==> config.mk <==
export PLATFORM = asap7
export DESIGN_NAME = karnaugh_sweep_ctrl_flat
export DESIGN_NICKNAME = d
export VERILOG_FILES = /design/src/rtl/karnaugh_sweep_ctrl_if.sv /design/src/rtl/karnaugh_sweep_ctrl.sv /design/src/flat_wrapper.sv
export SDC_FILE = /design/constraint.sdc
export NUM_CORES = 1
export LEC_CHECK = 0
export ABC_CLOCK_PERIOD_IN_PS = 218
export BUFFER_PORTS_ARGS = -buffer_cell BUFx2_ASAP7_75t_R
export CAP_MARGIN = 15
export CORE_UTILIZATION = 50
export CORNER = BC
export CTS_BUF_LIST = BUFx4_ASAP7_75t_R BUFx8_ASAP7_75t_R
export DETAILED_ROUTE_END_ITERATION = 10
export GPL_TIMING_DRIVEN = 0
export PLACE_DENSITY = 0.74
export REMOVE_ABC_BUFFERS = 1
export SLEW_MARGIN = 20
export SYNTH_ARGS = -nofsm -noshare
export SYNTH_HDL_FRONTEND = slang
export SYNTH_SLANG_ARGS = --single-unit
==> constraint.sdc <==
# times in ps, capacitances in fF
create_clock -name clk -period 218 [get_ports clk]
set_input_delay 10.9 -clock clk [delete_from_list [all_inputs] [get_ports clk]]
set_output_delay 10.9 -clock clk [all_outputs]
set_load 0.5 [all_outputs]
==> src/rtl/karnaugh_sweep_ctrl_if.sv <==
// Bundle between board control / function block and the sweep sequencer.
interface karnaugh_sweep_ctrl_if;
  logic       start;
  logic       abort;
  logic       x_in;
  logic       y_in;
  logic       z_in;
  logic [3:0] vec;
  logic       busy;
  logic       done;
  logic       pass;
  logic [4:0] ones_x;
  logic [4:0] ones_y;
  logic [4:0] ones_z;
  logic [4:0] mism_cnt;
  logic [3:0] rd_addr;
  logic [2:0] rd_data;

  modport master (
    output start, abort, x_in, y_in, z_in, rd_addr,
    input  vec, busy, done, pass, ones_x, ones_y, ones_z, mism_cnt, rd_data
  );

  modport slave (
    input  start, abort, x_in, y_in, z_in, rd_addr,
    output vec, busy, done, pass, ones_x, ones_y, ones_z, mism_cnt, rd_data
  );
endinterface

==> src/rtl/karnaugh_sweep_ctrl.sv <==
// Steps all 16 input codes into the Karnaugh block, captures x/y/z per code,
// and tallies ones-counts and mismatches against golden truth tables.
module karnaugh_sweep_ctrl #(
  parameter int          SETTLE = 1,
  parameter logic [15:0] EXP_X  = 16'hB7C5,
  parameter logic [15:0] EXP_Y  = 16'hDD66,
  parameter logic [15:0] EXP_Z  = 16'hC33C
) (
  input logic clk,
  input logic rst,
  karnaugh_sweep_ctrl_if.slave bus
);

  typedef enum logic [1:0] {S_IDLE, S_SETTLE, S_SAMPLE, S_DONE} state_t;

  localparam logic [3:0] RELOAD = 4'(SETTLE - 1);

  state_t           state_q, state_d;
  logic [3:0]       idx_q;
  logic [3:0]       cnt_q;
  logic [4:0]       ones_x_q, ones_y_q, ones_z_q, mism_q;
  logic             pass_q;
  logic [15:0][2:0] tbl_q;
  logic             launch, capture;
  logic [2:0]       sample, golden;

  assign sample = {bus.x_in, bus.y_in, bus.z_in};
  assign golden = {EXP_X[idx_q], EXP_Y[idx_q], EXP_Z[idx_q]};

  always_comb begin
    state_d = state_q;
    launch  = 1'b0;
    capture = 1'b0;
    case (state_q)
      S_IDLE:
        if (bus.start && !bus.abort) begin
          state_d = S_SETTLE;
          launch  = 1'b1;
        end
      S_SETTLE:
        if (bus.abort)        state_d = S_IDLE;
        else if (cnt_q == '0) state_d = S_SAMPLE;
      S_SAMPLE:
        if (bus.abort) state_d = S_IDLE;  // capture for this code is dropped
        else begin
          capture = 1'b1;
          state_d = (idx_q == 4'd15) ? S_DONE : S_SETTLE;
        end
      S_DONE:  state_d = S_IDLE;
      default: state_d = S_IDLE;
    endcase
  end

  always_ff @(posedge clk) begin
    if (rst) begin
      state_q  <= S_IDLE;
      idx_q    <= '0;
      cnt_q    <= '0;
      ones_x_q <= '0;
      ones_y_q <= '0;
      ones_z_q <= '0;
      mism_q   <= '0;
      pass_q   <= 1'b0;
      tbl_q    <= '0;
    end else begin
      state_q <= state_d;
      if (launch) begin
        idx_q    <= '0;
        cnt_q    <= RELOAD;
        ones_x_q <= '0;
        ones_y_q <= '0;
        ones_z_q <= '0;
        mism_q   <= '0;
        pass_q   <= 1'b0;
        tbl_q    <= '0;
      end else if (capture) begin
        tbl_q[idx_q] <= sample;
        ones_x_q     <= ones_x_q + 5'(sample[2]);
        ones_y_q     <= ones_y_q + 5'(sample[1]);
        ones_z_q     <= ones_z_q + 5'(sample[0]);
        mism_q       <= mism_q + 5'(sample != golden);
        // last code leaves idx at 15 so vec holds it through DONE/IDLE
        if (idx_q != 4'd15) begin
          idx_q <= idx_q + 4'd1;
          cnt_q <= RELOAD;
        end
      end else if (state_q == S_SETTLE && cnt_q != '0) begin
        cnt_q <= cnt_q - 4'd1;
      end
      if (state_q == S_DONE) pass_q <= (mism_q == '0);
    end
  end

  assign bus.vec      = idx_q;
  assign bus.busy     = (state_q == S_SETTLE) || (state_q == S_SAMPLE);
  assign bus.done     = (state_q == S_DONE);
  assign bus.pass     = pass_q;
  assign bus.ones_x   = ones_x_q;
  assign bus.ones_y   = ones_y_q;
  assign bus.ones_z   = ones_z_q;
  assign bus.mism_cnt = mism_q;
  assign bus.rd_data  = tbl_q[bus.rd_addr];

endmodule

==> src/flat_wrapper.sv <==
// flat-port wrapper written by rule: the top's interface ports become plain ports
module karnaugh_sweep_ctrl_flat 
#(
  parameter int          SETTLE = 1,
  parameter logic [15:0] EXP_X  = 16'hB7C5,
  parameter logic [15:0] EXP_Y  = 16'hDD66,
  parameter logic [15:0] EXP_Z  = 16'hC33C
)
  (clk, rst, bus_start, bus_abort, bus_x_in, bus_y_in, bus_z_in, bus_rd_addr, bus_vec, bus_busy, bus_done, bus_pass, bus_ones_x, bus_ones_y, bus_ones_z, bus_mism_cnt, bus_rd_data);
  karnaugh_sweep_ctrl_if bus_i ();
  input logic clk;
  input logic rst;
  input wire logic [$bits(bus_i.start)-1:0] bus_start;
  input wire logic [$bits(bus_i.abort)-1:0] bus_abort;
  input wire logic [$bits(bus_i.x_in)-1:0] bus_x_in;
  input wire logic [$bits(bus_i.y_in)-1:0] bus_y_in;
  input wire logic [$bits(bus_i.z_in)-1:0] bus_z_in;
  input wire logic [$bits(bus_i.rd_addr)-1:0] bus_rd_addr;
  output wire logic [$bits(bus_i.vec)-1:0] bus_vec;
  output wire logic [$bits(bus_i.busy)-1:0] bus_busy;
  output wire logic [$bits(bus_i.done)-1:0] bus_done;
  output wire logic [$bits(bus_i.pass)-1:0] bus_pass;
  output wire logic [$bits(bus_i.ones_x)-1:0] bus_ones_x;
  output wire logic [$bits(bus_i.ones_y)-1:0] bus_ones_y;
  output wire logic [$bits(bus_i.ones_z)-1:0] bus_ones_z;
  output wire logic [$bits(bus_i.mism_cnt)-1:0] bus_mism_cnt;
  output wire logic [$bits(bus_i.rd_data)-1:0] bus_rd_data;
  assign bus_i.start = bus_start;
  assign bus_i.abort = bus_abort;
  assign bus_i.x_in = bus_x_in;
  assign bus_i.y_in = bus_y_in;
  assign bus_i.z_in = bus_z_in;
  assign bus_i.rd_addr = bus_rd_addr;
  assign bus_vec = bus_i.vec;
  assign bus_busy = bus_i.busy;
  assign bus_done = bus_i.done;
  assign bus_pass = bus_i.pass;
  assign bus_ones_x = bus_i.ones_x;
  assign bus_ones_y = bus_i.ones_y;
  assign bus_ones_z = bus_i.ones_z;
  assign bus_mism_cnt = bus_i.mism_cnt;
  assign bus_rd_data = bus_i.rd_data;
  karnaugh_sweep_ctrl #(.SETTLE(SETTLE), .EXP_X(EXP_X), .EXP_Y(EXP_Y), .EXP_Z(EXP_Z)) u_core (.clk(clk), .rst(rst), .bus(bus_i));
endmodule
==> asap7_excerpts/config.mk <==
# From asap7/config.mk (excerpt)
# The design's config.mk overrides what is set with ?=.
export DONT_USE_CELLS          = *x1p*_ASAP7* *xp*_ASAP7*
export DONT_USE_CELLS          += SDF* ICG*
export MIN_ROUTING_LAYER       ?= M2
export MIN_CLK_ROUTING_LAYER   ?= M4
export MAX_ROUTING_LAYER       ?= M7
==> asap7_excerpts/tech.lef <==
# From asap7/lef/asap7_tech_1x_201209.lef (excerpt)
LAYER M1
  TYPE ROUTING ;
  DIRECTION VERTICAL ;
  PITCH 0.036 ;
  WIDTH 0.018 ;
END M1
LAYER M2
  TYPE ROUTING ;
  DIRECTION HORIZONTAL ;
  WIDTH 0.018 ;
  PITCH 0.045 0.036 ;
END M2
LAYER M3
  TYPE ROUTING ;
  DIRECTION VERTICAL ;
  PITCH 0.036 ;
  WIDTH 0.018 ;
END M3
LAYER M4
  TYPE ROUTING ;
  DIRECTION HORIZONTAL ;
  PITCH 0.048 ;
  WIDTH 0.024 ;
END M4
LAYER M5
  TYPE ROUTING ;
  DIRECTION VERTICAL ;
  PITCH 0.048 ;
  WIDTH 0.024 ;
END M5
LAYER M6
  TYPE ROUTING ;
  DIRECTION HORIZONTAL ;
  PITCH 0.064 ;
  WIDTH 0.032 ;
END M6
LAYER M7
  TYPE ROUTING ;
  DIRECTION VERTICAL ;
  PITCH 0.064 ;
  WIDTH 0.032 ;
  TYPE ROUTING ;
  DIRECTION VERTICAL ;
END M7
# From asap7/lef/asap7sc7p5t_28_R_1x_220121a.lef (excerpt)
SITE asap7sc7p5t
  CLASS CORE ;
  SIZE 0.054 BY 0.270 ;
END asap7sc7p5t
==> asap7_excerpts/setRC.tcl <==
# From asap7/setRC.tcl (excerpt)
# kohm/um and fF/um, for estimates until the routed wires are extracted.
set_layer_rc -layer M2 -resistance 4.62311E-02 -capacitance 1.84542E-01
set_layer_rc -layer M3 -resistance 3.63251E-02 -capacitance 1.53955E-01
set_layer_rc -layer M4 -resistance 2.03083E-02 -capacitance 1.89434E-01
set_layer_rc -layer M5 -resistance 1.93005E-02 -capacitance 1.71593E-01
set_layer_rc -layer M6 -resistance 1.18619E-02 -capacitance 1.76146E-01
set_layer_rc -layer M7 -resistance 1.25311E-02 -capacitance 1.47030E-01
set_wire_rc -signal -resistance 3.23151E-02 -capacitance 1.73323E-01
set_wire_rc -clock -resistance 5.13971E-02 -capacitance 1.44549E-01
==> asap7_excerpts/cells.lib <==
/* Excerpt of the cell library that the flow read, with its values unchanged. It holds, for a
   selection of cell families, the type with the most total area after synthesis (run 1). Some cells
   of the worst setup path after layout (run 1) are included. Some of that path's arcs have their
   delay table, in full. Where several tables fit an arc's edges, the slowest sets its delay; tables
   that set no delay on this path are left out. All files have the units and conditions of the
   first. Everything else is left out. */
/* asap7/lib/NLDM/asap7sc7p5t_INVBUF_RVT_FF_nldm_220122.lib.gz */
library (asap7sc7p5t_INVBUF_RVT_FF_nldm_211120) {
  delay_model : table_lookup;
  capacitive_load_unit (1,ff);
  leakage_power_unit : "1pW";
  time_unit : "1ps";
  voltage_unit : "1V";
  nom_temperature : 0;
  nom_voltage : 0.77;
  operating_conditions (PVT_0P77V_0C) {
    process : 1;
    temperature : 0;
    voltage : 0.77;
  }
  cell (INVx1_ASAP7_75t_R) {
    area : 0.04374;
    leakage_power () {
      value : 32.6162;
    }
    pin (Y) {
      direction : output;
      function : "!A";
      max_capacitance : 46.08;
    }
    pin (A) {
      direction : input;
      capacitance : 0.683716;
    }
  }
}
/* asap7/lib/NLDM/asap7sc7p5t_OA_RVT_FF_nldm_211120.lib.gz */
library (asap7sc7p5t_OA_RVT_FF_nldm_211120) {
  lu_table_template (delay_template_7x7_x1) {
    variable_1 : input_net_transition;
    variable_2 : total_output_net_capacitance;
  }
  cell (OA211x2_ASAP7_75t_R) {
    area : 0.11664;
    leakage_power () {
      value : 109.87;
    }
    pin (Y) {
      direction : output;
      function : "(A1 * B * C) + (A2 * B * C)";
      max_capacitance : 92.16;
      timing () {
        related_pin : "C";
        timing_sense : positive_unate;
        timing_type : combinational;
        when : "(A1 * A2 * B)";
        cell_fall (delay_template_7x7_x1) {
          index_1 ("5, 10, 20, 40, 80, 160, 320");
          index_2 ("1.44, 2.88, 5.76, 11.52, 23.04, 46.08, 92.16");
          values ( \
            "27.1437, 30.0481, 34.6625, 42.3958, 56.3538, 83.3534, 137.074", \
            "28.6706, 31.5883, 36.2155, 43.9349, 57.895, 84.929, 138.605", \
            "31.9513, 34.8739, 39.486, 47.2416, 61.2327, 88.2592, 141.959", \
            "39.046, 41.9706, 46.5695, 54.2892, 68.2576, 95.2904, 148.977", \
            "51.105, 54.2167, 59.0118, 66.8086, 80.8461, 107.709, 161.442", \
            "68.6112, 72.0345, 77.2663, 85.5249, 99.8177, 126.838, 180.398", \
            "94.7547, 98.6063, 104.514, 113.382, 128.08, 155.176, 208.584" \
          );
        }
      }
    }
    pin (A1) {
      direction : input;
      capacitance : 0.541166;
    }
    pin (A2) {
      direction : input;
      capacitance : 0.570419;
    }
    pin (B) {
      direction : input;
      capacitance : 0.437017;
    }
    pin (C) {
      direction : input;
      capacitance : 0.447261;
    }
  }
}
/* asap7/lib/NLDM/asap7sc7p5t_SIMPLE_RVT_FF_nldm_211120.lib.gz */
library (asap7sc7p5t_SIMPLE_RVT_FF_nldm_250407) {
  lu_table_template (delay_template_7x7) {
    variable_1 : input_net_transition;
    variable_2 : total_output_net_capacitance;
  }
  cell (AND4x2_ASAP7_75t_R) {
    area : 0.11664;
    pin (Y) {
      direction : output;
      function : "(A * B * C * D)";
      max_capacitance : 92.16;
      timing () {
        related_pin : "A";
        timing_sense : positive_unate;
        timing_type : combinational;
        cell_rise (delay_template_7x7) {
          index_1 ("5, 10, 20, 40, 80, 160, 320");
          index_2 ("1.44, 2.88, 5.76, 11.52, 23.04, 46.08, 92.16");
          values ( \
            "23.8422, 27.1183, 32.4436, 41.4227, 57.486, 88.2145, 149.085", \
            "25.0184, 28.2908, 33.6164, 42.599, 58.665, 89.3973, 150.262", \
            "27.6553, 30.9214, 36.2378, 45.2048, 61.2894, 92.0315, 152.904", \
            "32.4996, 35.8135, 41.1713, 50.1566, 66.2483, 97.0005, 157.877", \
            "39.3412, 42.6134, 47.9713, 57.1183, 73.4281, 104.274, 165.149", \
            "49.1133, 52.5121, 57.9154, 66.9776, 83.1702, 114.221, 175.365", \
            "62.9647, 66.6798, 72.4223, 81.64, 97.8888, 128.802, 189.971" \
          );
        }
      }
    }
    pin (A) {
      direction : input;
      capacitance : 0.656848;
    }
    pin (B) {
      direction : input;
      capacitance : 0.613642;
    }
    pin (C) {
      direction : input;
      capacitance : 0.611367;
    }
    pin (D) {
      direction : input;
      capacitance : 0.629098;
    }
  }
  cell (NAND2x1_ASAP7_75t_R) {
    area : 0.08748;
    cell_leakage_power : 73.0228;
    leakage_power () {
      value : 73.0228;
    }
    pin (Y) {
      direction : output;
      function : "(!A) + (!B)";
      max_capacitance : 46.08;
    }
    pin (A) {
      direction : input;
      capacitance : 1.07898;
    }
    pin (B) {
      direction : input;
      capacitance : 1.08055;
    }
  }
  cell (OR3x1_ASAP7_75t_R) {
    area : 0.08748;
    cell_leakage_power : 72.8067;
    leakage_power () {
      value : 72.8067;
    }
    pin (Y) {
      direction : output;
      function : "(A) + (B) + (C)";
      max_capacitance : 46.08;
    }
    pin (A) {
      direction : input;
      capacitance : 0.653695;
    }
    pin (B) {
      direction : input;
      capacitance : 0.613187;
    }
    pin (C) {
      direction : input;
      capacitance : 0.646268;
    }
  }
}
/* asap7/lib/NLDM/asap7sc7p5t_SEQ_RVT_FF_nldm_220123.lib */
library (asap7sc7p5t_SEQ_RVT_FF_nldm_220123) {
  lu_table_template (delay_template_7x7) {
    variable_1 : input_net_transition;
    variable_2 : total_output_net_capacitance;
  }
  cell (DFFHQNx1_ASAP7_75t_R) {
    area : 0.2916;
    leakage_power () {
      value : 150.698;
    }
    pin (QN) {
      direction : output;
      function : "IQN";
      max_capacitance : 46.08;
    }
    pin (CLK) {
      direction : input;
      capacitance : 0.52201;
    }
    pin (D) {
      direction : input;
      capacitance : 0.62135;
    }
    ff (IQN,IQNN) {
      clocked_on : "CLK";
      next_state : "!D";
    }
  }
  cell (DFFHQNx2_ASAP7_75t_R) {
    area : 0.30618;
    pin (QN) {
      direction : output;
      function : "IQN";
      max_capacitance : 92.16;
      timing () {
        related_pin : "CLK";
        timing_sense : non_unate;
        timing_type : rising_edge;
        cell_rise (delay_template_7x7) {
          index_1 ("5, 10, 20, 40, 80, 160, 320");
          index_2 ("1.44, 2.88, 5.76, 11.52, 23.04, 46.08, 92.16");
          values ( \
            "39.372, 43.2268, 49.3688, 59.2733, 76.0052, 106.951, 167.63", \
            "40.9389, 44.7913, 50.9558, 60.8703, 77.5924, 108.555, 169.221", \
            "43.5267, 47.3786, 53.5183, 63.422, 80.1542, 111.113, 171.782", \
            "47.2823, 51.1412, 57.2802, 67.1841, 83.9162, 114.87, 175.538", \
            "52.1248, 55.9769, 62.1195, 72.0223, 88.7403, 119.711, 180.383", \
            "58.4588, 62.3299, 68.4572, 78.3637, 95.096, 126.066, 186.81", \
            "66.1063, 69.956, 76.0898, 85.9963, 102.737, 133.757, 194.393" \
          );
        }
      }
    }
    pin (CLK) {
      direction : input;
      capacitance : 0.521959;
    }
    pin (D) {
      direction : input;
      capacitance : 0.621553;
    }
    ff (IQN,IQNN) {
      clocked_on : "CLK";
      next_state : "!D";
    }
  }
}
**The excerpt's cells in the synthesized netlist (run 1)**

Cells by type:

| cell type | number | total area (µm²) |
|---|---|---|
| DFFHQNx1 | 82 | 23.911 |
| OA211x2 | 74 | 8.631 |
| NAND2x1 | 89 | 7.786 |
| OR3x1 | 30 | 2.624 |
| INVx1 | 57 | 2.493 |
| AND4x2 | 1 | 0.117 |
| types not in the excerpt (27) | 155 | 15.571 |
| all cells | 488 | 61.134 |

**Worst setup path after layout (run 1), arc by arc**

Loads are pin plus wire capacitance. Wire resistance can move a delay away from a plain table lookup.

- Kind: register to register
- Launch clock arrival: 47.7 ps

Arcs:

| cell type | pins | edge in and out | wire delay to the input (ps) | input slew (ps) | fanout | load capacitance (fF) | arc delay (ps) |
|---|---|---|---|---|---|---|---|
| DFFHQNx2 | CLK -> QN | rise -> rise | 0.0 | 18.5 | 13 | 11.92 | 62.8 |
| AND4x2 | A -> Y | rise -> rise | 1.9 | 48.7 | 3 | 4.47 | 40.0 |
| NOR2x2 | A -> Y | rise -> fall | 0.5 | 22.8 | 17 | 13.67 | 25.3 |
| BUFx16f | A -> Y | fall -> fall | 0.8 | 43.6 | 46 | 32.40 | 26.6 |
| OA211x2 | C -> Y | fall -> fall | 13.0 | 44.7 | 1 | 0.69 | 38.9 |

- Data arrival time: 257.6 ps
- Required time: 265.0 ps
- Path slack: 7.4 ps

==> results of run 1 <==
==> sequential cells by signal, summed over array words and instances, names as in the netlist, 2 cells and up <==
signal / count
u_core.bus.mism_cnt: 5
u_core.bus.ones_x: 5
u_core.bus.ones_y: 5
u_core.bus.ones_z: 5
u_core.bus.vec: 4
u_core.cnt_q: 4
u_core.golden: 3
u_core.state_q: 2
u_core.tbl_q: 48
==> cells by family (layout without fill, tap and decap cells) <==
family,after synthesis,count (layout),synth area share [%]
simple gates,184,185,27.5
compound gates,119,119,22.0
flops,82,82,39.1
xor+xnor,11,11,2.96
buf+inv,92,123,8.42
==> synthesized netlist by cell type (all sizes together), types with 6 or more instances <==
master,number,area [um2]
OR3,31,2.76
AND3,26,2.27
NOR2,8,0.758
OA211,74,8.63
OAI21,6,0.700
XNOR2,6,1.01
AO21,17,1.49
BUF,32,2.48
AND2,8,0.875
OR2,9,0.875
OA21,13,1.33
INV,60,2.67
NAND2,89,7.79
DFFHQN,82,23.9
==> final cells by class <==
| class | count | area (um2) |
|---|---|---|
| clock buffer | 10 | 1.02 |
| clock inverter | 6 | 0.394 |
| fill | 627 | 52.7 |
| inverter | 60 | 2.67 |
| multi-input combinational | 315 | 32.3 |
| sequential | 82 | 23.9 |
| tap | 80 | 2.33 |
| timing repair buffer | 47 | 3.67 |
==> power groups by stage <==
stage,Combinational (W),Clock (W),Sequential (W)
2_1_floorplan,0.0000393,0,0.000588
3_3_place_gp,0.0000672,0,0.000588
3_5_place_dp,0.0000717,0,0.000588
4_1_cts,0.0000737,0.000327,0.000566
5_1_grt,0.0000781,0.000344,0.000565
6_report,0.0000742,0.000323,0.000566
==> worst paths after layout <==
| path | startpoint | end | slack, ps |
|---|---|---|---|
| worst min register to register | u_core.cnt_q[3] | u_core.cnt_q[3] | 39 |
| worst max register to register | u_core.state_q[0] | u_core.tbl_q[6] | 7 |
| worst min-delay path | bus_abort | u_core.state_q[1] | 3 |
| worst max-delay path | u_core.state_q[0] | u_core.tbl_q[6] | 7 |
==> per-layer routing <==
| metal | vias up | wire, um | GRT usage (%) |
|---|---|---|---|
| M7 | - | 0 | 0 |
| M5 | 0 | 29 | 2.75 |
| M4 | 30 | 104 | 2.81 |
| M1 | 1715 | - | - |
| M3 | 195 | 540 | 15.8 |
| M2 | 2344 | 445 | 19.6 |
| M6 | 0 | 0 | 0 |
==> worst register-to-register path: stages, from the launching register on <==
cell and delay [ps]:
DFFHQNx2 63, AND4x2 42, NOR2x2 26, BUFx16f 27, OA211x2 52
==> what timing repair did <==
| item | CTS | global route |
|---|---|---|
| setup endpoints to repair | 41 | 46 |
| resized for setup | 1 | 1 |
| hold buffers | 6 | 0 |
| cloned | 0 | 1 |
| pin swaps | 0 | 1 |
| hold endpoints to repair | 3 | 0 |
==> through the flow <==
step	TNS [ps]	power, W	util [%]	instance area [um2]	hold WS (ps)
6_report	0	0.000964	55.7	66.3	2.55
5_1_grt	0	0.000988	55.7	66.3	1.40
4_1_cts	0	0.000967	55.6	66.1	1.22
3_5_place_dp	-350	0.000660	54.0	64.3	24.2
3_3_place_gp	-8497	0.000655	53.7	63.9	22.3
2_1_floorplan	-4573	0.000627	-	58.7	5.63
==> impl_metrics.ini, run 1 <==
[run_status]
status = finished, final reports clean

[logic_synthesis]
ys_warn_count = 1
ys_types = 33
synth_cells = 488
async_flop_share_pct = 0
avgSynthCellArea_um2 = 0.125
syn_area_um2 = 61.1
ys_seq_elements = 82
ys.flop_type = DFFHQNx1
ys_seq_area_share_pct = 39.1

[power]
p_int_w = 0.000717
switching_share_pct = 25.6
ir_drop_v = 0.00622
combPwrFrac_pct = 7.7
seq_power_share_pct = 58.7
clkPwrFrac_pct = 33.6
power_density_nw_per_um2 = 14500
switchingPower_w = 0.000247
p_leak_nw = 42.9

[routing]
via_count = 4284
drt-total-wl_mm = 1.12
drc_errors = 0
drtIter0Drc = 116
wire_per_inst_um = 1.87
drt.antenna.violating_nets = 0
viasPerCell = 7.14
first_pass_iters = 3

[clock_network]
cts_buffers = 9
clock_latency_ps = 48
htreeDepth = 3
cts_setup_buffers = 0
cts_tree = built
path_clk_slew_ps = 19
clockBufferDepth = 2
cts.sinks = 82
clockRootBuffer = BUFx4

[place]
port-buffer-count = 40
dp_hpwl_um = 744
dp_slack_ps = -10.1
place_inst = 577
place_congestion = 0.527

[final_layout]
final_cell_count_no_fill = 600
area_growth_pct = 8.44
fin_nets = 526
layout_commonest_cell = NAND2x1
antenna_cells = 0
most-common-layout-cells = NAND2x1, DFFHQNx1, OA211x2, INVx1, BUFx2
drive_above_1_share_pct = 35.4

[flow_run]
drv_cap = 0

[global_route]
track_usage_pct = 8.35
grt_max_degree = 47
grt_pass1_wl_mm = 1.84
grt_pass1_vias = 4007
overflow = 0

[critical_path]
critical_path_class = reg2reg
cp_data_required_time_ps = 265
crit_fanout = 46
path_cells = AND4x2, NOR2x2, BUFx16f, OA211x2
crit_cells = 4
crit_path_start_kind = flop
worstPathArrival_ps = 258
reg2reg_depth = 4
crit_family = simple AND/OR/NAND/NOR gates
slowest_stage = DFFHQNx2
crit_path_end_kind = flop
max_stage_delay_ps = 63
path_buf_inv = 1

[floorplan]
die_y_um = 13.1
row_count = 40
coreArea_um2 = 119
start_util_pct = 51.4
die_w_um = 13.1
dieArea_um2 = 170
io_pins = 41

[timing]
timing.fmax_ghz = 4.75
maxSlewHeadroom_pct = 60.0
finClkSkew_ps = 3.05
tightestPinTransition_ps = 128
period_share_pct = 96.6
slew_viol_final = 0
layout_min_cycle_time_ps = 211
rsz0062_at_grt = no
finalWorstSetupSlack_ps = 7.44
finalSetupViolations = 0
hold_viol = 0

[worst_hold_path]
hold_path_depth = 4
hold_path.class = in2reg
Power figures use the tool's default switching activity.
==> run 2, diff against run 1 <==
--- a/config.mk
+++ b/config.mk
@@ -5,7 +5,7 @@
 export SDC_FILE = /design/constraint.sdc
 export NUM_CORES = 1
 export LEC_CHECK = 0
-export ABC_CLOCK_PERIOD_IN_PS = 218
+export ABC_CLOCK_PERIOD_IN_PS = 170
 export BUFFER_PORTS_ARGS = -buffer_cell BUFx2_ASAP7_75t_R
 export CAP_MARGIN = 15
 export CORE_UTILIZATION = 50
@@ -13,7 +13,7 @@
 export CTS_BUF_LIST = BUFx4_ASAP7_75t_R BUFx8_ASAP7_75t_R
 export DETAILED_ROUTE_END_ITERATION = 10
 export GPL_TIMING_DRIVEN = 0
-export PLACE_DENSITY = 0.74
+export PLACE_DENSITY = 0.76
 export REMOVE_ABC_BUFFERS = 1
 export SLEW_MARGIN = 20
 export SYNTH_ARGS = -nofsm -noshare
==> constraint.sdc (replaced) <==
# times in ps, capacitances in fF
create_clock -name clk -period 170 [get_ports clk]
set_input_delay 8.5 -clock clk [delete_from_list [all_inputs] [get_ports clk]]
set_output_delay 8.5 -clock clk [all_outputs]
set_load 0.5 [all_outputs]
==> run 2 against run 1 <==
The flow now finishes with violations (negative setup slack); sequential power rose by 28%; via count rose by 4.4%; power up 35%; global-route usage rose by 0.35 points; sequential share of layout area fell by 2.6 points; register-to-register slack worse by 20 ps; critical path type is now reg2out; largest cell class unchanged; highest routed layer unchanged.
==> impl_metrics.ini, run 2 (same netlist as run 1, synthesis figures left out) <==
[run_status]
status = finished with violations
failed_checks = negative setup slack

[timing]
maxSlewHeadroom_pct = 59.2
finalSetupViolations = 46
layout_min_cycle_time_ps = 203
slew_viol_final = 0
rsz0062_at_grt = yes
finalWorstSetupSlack_ps = -32.6
finClkSkew_ps = 4.09
period_share_pct = 119
tightestPinTransition_ps = 131
timing.fmax_ghz = 4.94
tns_ps = -418
hold_viol = 0

[final_layout]
area_growth_pct = 17.2
most-common-layout-cells = NAND2x1, DFFHQNx1, OA211x2, INVx1, BUFx2
layout_commonest_cell = NAND2x1
largest_reg_flops = 48
drive_above_1_share_pct = 44.8
post-route-cell-area_um2 = 71.6
antenna_cells = 0
fin_nets = 569
final_util_pct = 60.2
nFillCells = 577
top_register = u_core.tbl_q

[floorplan]
dieArea_um2 = 170
row_count = 40
coreArea_um2 = 119
die_y_um = 13.1
die_w_um = 13.1
start_util_pct = 51.4
io_pins = 41

[power]
p_leak_nw = 51.4
p_total_w = 0.00130
power_density_nw_per_um2 = 18100
ir_drop_v = 0.0108

[flow_run]
drv_cap = 0

[place]
post_dp_cell_area_um2 = 64.3
port-buffer-count = 40
place_congestion = 0.551
dp_hpwl_um = 747
dp_slack_ps = -58.5

[worst_hold_path]
min-delay-start = bus_z_in
hold_path.class = in2reg
hold_path_depth = 2

[routing]
drt-total-wl_mm = 1.19
drt.antenna.violating_nets = 0
viasPerCell = 6.96
via_count = 4473
wire_per_inst_um = 1.86
first_pass_iters = 3
drc_errors = 0
drtIter0Drc = 96

[clock_network]
cts_buffers = 9
path_clk_slew_ps = 21
htreeDepth = 3
cts_tree = built
clockRootBuffer = BUFx4
clockBufferDepth = 2
clock_latency_ps = 49
cts.sinks = 82

[global_route]
overflow = 0
track_usage_pct = 8.70
grt_pass1_vias = 4145
grt_pass1_wl_mm = 1.91
grt_max_degree = 48

[critical_path]
crit_path_start = u_core.tbl_q[33]
worstPathArrival_ps = 194
crit_path_end_kind = output pin
r2r_start = u_core.state_q[1]
crit_fanout = 2
cp_data_required_time_ps = 162
critical_path_class = reg2out
reg2reg_depth = 6
crit_path_start_kind = flop
## run 2: changes by cell type in the layout (fill, tap and decap cells not counted), moves of 5 or more
| cell | before | now |
|---|---|---|
| OR3x2 | 0 | 11 |
| DFFHQNx1 | 81 | 75 |
| BUFx6f | 0 | 5 |
| OR3x1 | 30 | 19 |
| BUFx3 | 0 | 36 |
| DFFHQNx2 | 1 | 7 |
## run 2: area by class of cell
| cell class | count | area, um2 | share of cell area, % |
|---|---|---|---|
| sequential | 82 | 24.0 | 33.5 |
| clock buffer | 10 | 1.09 | 1.53 |
| multi-input combinational | 318 | 33.1 | 46.2 |
| tap | 80 | 2.33 | 3.26 |
| inverter | 60 | 2.68 | 3.75 |
| timing repair buffer | 87 | 7.63 | 10.6 |
| clock inverter | 6 | 0.802 | 1.12 |
## run 2: report_power, final
part	switching, W	internal, W	total, W
registers	0.00000102	0.000722	0.000723
clock network	0.000288	0.000181	0.000468
logic	0.0000589	0.0000478	0.000107
## run 2: through the flow
step                      std cells  hold slack (ps)
after floorplan                 456             3.23
final                           643            0.772
after detailed placement        577             21.3
after global routing            643            0.457
after global placement          576             19.8
after CTS                       634            0.139
## run 2: worst paths after layout
path              slack (ps)                to
setup reg to reg         -13   u_core.tbl_q[3]
hold reg to reg           39   u_core.cnt_q[3]
setup / recovery         -33    bus_rd_data[0]
hold / removal           0.8  u_core.tbl_q[27]
## run 2: routing by layer
metal  global-route usage [%]  share of wire, %  vias to the layer above  wire length, um
M7                          0                 0                        -                0
M6                          0                 0                        0                0
M5                       1.89               1.7                        0               20
M4                       2.98               9.6                       23              115
M3                       17.0                49                      249              580
M2                       20.7                40                     2397              477
M1                          -                 -                     1804                -
## run 2: what timing repair did
item / in CTS / in global routing
gates cloned: 3 / 2
setup buffers: 33 / 6
pin swaps: 24 / 27
hold endpoints to repair: 7 / 2
setup endpoints to repair: 87 / 67
hold buffers: 6 / 1
gates resized for setup: 26 / 12
## run 2: critical path, cell delays in order, from the launching register on
cell and delay [ps]:
DFFHQNx1 45, NAND2x1 7, OA211x2 28, OR3x1 22, AND3x1 14, AO21x1 16
BUFx3 12
==> run 3, diff against run 2 <==
--- a/config.mk
+++ b/config.mk
@@ -13,7 +13,7 @@
 export CTS_BUF_LIST = BUFx4_ASAP7_75t_R BUFx8_ASAP7_75t_R
 export DETAILED_ROUTE_END_ITERATION = 10
 export GPL_TIMING_DRIVEN = 0
-export PLACE_DENSITY = 0.76
+export PLACE_DENSITY_LB_ADDON = 0.08
 export REMOVE_ABC_BUFFERS = 1
 export SLEW_MARGIN = 20
 export SYNTH_ARGS = -nofsm -noshare
==> run 3 against run 2 <==
Sequential cell count did not move; highest routed layer unchanged; clock power fell by 3%; clock skew fell by 1.3 ps; critical path type unchanged; sequential share of layout area fell by 0.43 points; utilization rose by 0.78 points; the run still ends with negative setup slack unresolved; critical endpoint is now bus_rd_data[2]; power fell by 0.50%.
==> impl_metrics.ini, run 3 (same netlist as run 1, synthesis figures left out) <==
[run_status]
status = finished with violations
failed_checks = negative setup slack

[critical_path]
crit_path_end_kind = output pin
slowest_stage = DFFHQNx1
crit_family = compound AO/OA/AOI/OAI gates
worstPathArrival_ps = 192
r2r_slack_ps = -14
reg2reg_depth = 6
crit_path_start_kind = flop
critical_path_class = reg2out
path_buf_inv = 1
max_stage_delay_ps = 43
r2r_start = u_core.state_q[1]
path_cells = NAND2x1, OA211x2, OR3x1, AND3x1, AO21x1, BUFx3
timing.rr.end = u_core.bus.ones_z[4]
cp_data_required_time_ps = 162
crit_fanout = 2

[timing]
finalSetupViolations = 64
finalWorstSetupSlack_ps = -30.1
hold_viol = 0
finClkSkew_ps = 2.75
tns_ps = -406
timing.fmax_ghz = 5.00
rsz0062_at_grt = yes
period_share_pct = 118
maxSlewHeadroom_pct = 59.6
slew_viol_final = 0
layout_min_cycle_time_ps = 200
tightestPinTransition_ps = 129

[routing]
viasPerCell = 7.17
via_count = 4660
m4WireLength_um = 104
wire_per_inst_um = 1.96
drtIter0Drc = 85
dr_wl_m3_um = 645
m2Wirelength_um = 494
drt-total-wl_mm = 1.28
top_layer = M5
drc_errors = 0
first_pass_iters = 4
drt.antenna.violating_nets = 0

[final_layout]
layout_commonest_cell = NAND2x1
seqCellArea_um2 = 24.0
area_growth_pct = 18.7
fin_nets = 576
largest_reg_flops = 48
drive_above_1_share_pct = 45.6
final_util_pct = 61.0
multi_input_area_um2 = 33.4
most-common-layout-cells = NAND2x1, DFFHQNx1, OA211x2, INVx1, BUFx2
antenna_cells = 0
post-route-cell-area_um2 = 72.6
nFillCells = 643
top_register = u_core.tbl_q

[global_route]
grt_pass1_wl_mm = 1.99
track_usage_pct = 9.24
grt_pass1_vias = 4270
overflow = 0
grt_max_degree = 41

[clock_network]
path_clk_slew_ps = 19
htreeDepth = 3
cts.sinks = 82
cts_tree = built
cts_buffers = 9
clock_latency_ps = 48
clockRootBuffer = BUFx4
clockBufferDepth = 2

[place]
dp_slack_ps = -65.1
dp_hpwl_um = 754
place_congestion = 0.530
post_dp_cell_area_um2 = 64.3
port-buffer-count = 40

[floorplan]
dieArea_um2 = 170
start_util_pct = 51.4
io_pins = 41
die_w_um = 13.1
coreArea_um2 = 119
row_count = 40
die_y_um = 13.1

[power]
p_leak_nw = 53.0
power_density_nw_per_um2 = 17800
ir_drop_v = 0.0107

[worst_hold_path]
hold_path_depth = 2
min_to = u_core.tbl_q[20]
hold_path.class = in2reg
min-delay-start = bus_x_in

[flow_run]
drv_cap = 0
run 3: where the power goes:
part           switching (W)  internal, W  total, W
sequential        0.00000129     0.000724  0.000725
clock               0.000261     0.000192  0.000453
combinational      0.0000625    0.0000511  0.000114
total               0.000325     0.000967   0.00129
run 3: worst max path at each step:
stage | cells after the start | end | start
2_1_floorplan | 3 | u_core.bus.vec[1] | u_core.state_q[0]
3_3_place_gp | 3 | u_core.tbl_q[6] | u_core.state_q[0]
3_5_place_dp | 4 | u_core.tbl_q[3] | u_core.state_q[0]
4_1_cts | 6 | bus_rd_data[0] | u_core.tbl_q[33]
5_1_grt | 6 | bus_rd_data[2] | u_core.tbl_q[35]
6_report | 6 | bus_rd_data[2] | u_core.tbl_q[35]
run 3: through the flow:
stage	cells	hold WS, ps	power (W)
floorplan	456	3.23	0.000804
global placement	576	20.1	0.000841
detailed placement	577	21.8	0.000847
CTS	637	0.164	0.00129
global route	650	0.751	0.00132
finish	650	2.28	0.00129
run 3: routing by layer:
metal  global-route usage (%)  vias up
M7                          0        -
M6                          0        0
M5                       2.70        0
M4                       2.86       33
M3                       18.6      228
M2                       20.9     2577
M1                          -     1822
run 3: cell type report:
type | instances | area share (%)
multi-input combinational | 320 | 46.0
inverter | 60 | 3.72
sequential | 82 | 33.1
tap | 80 | 3.21
clock inverter | 5 | 0.462
clock buffer | 11 | 1.75
timing repair buffer | 92 | 11.8
run 3: worst reg2reg max path: cells and delay by family, from the launching register on:
| kind | cells | stage delay (ps) |
|---|---|---|
| XOR/XNOR | 1 | 12 |
| buffers and inverters | 1 | 17 |
| flip-flops | 1 | 48 |
| AND/OR/NAND/NOR | 4 | 100 |
run 3: repair_timing:
item                                   4_1_cts  5_1_grt
gates cloned                                 5        2
hold buffers                                 5        1
gates resized for setup                     36       12
setup endpoints to repair                   87       73
endpoints found under the hold margin        3        2
pin swaps                                   45       36
setup buffers                               34       10
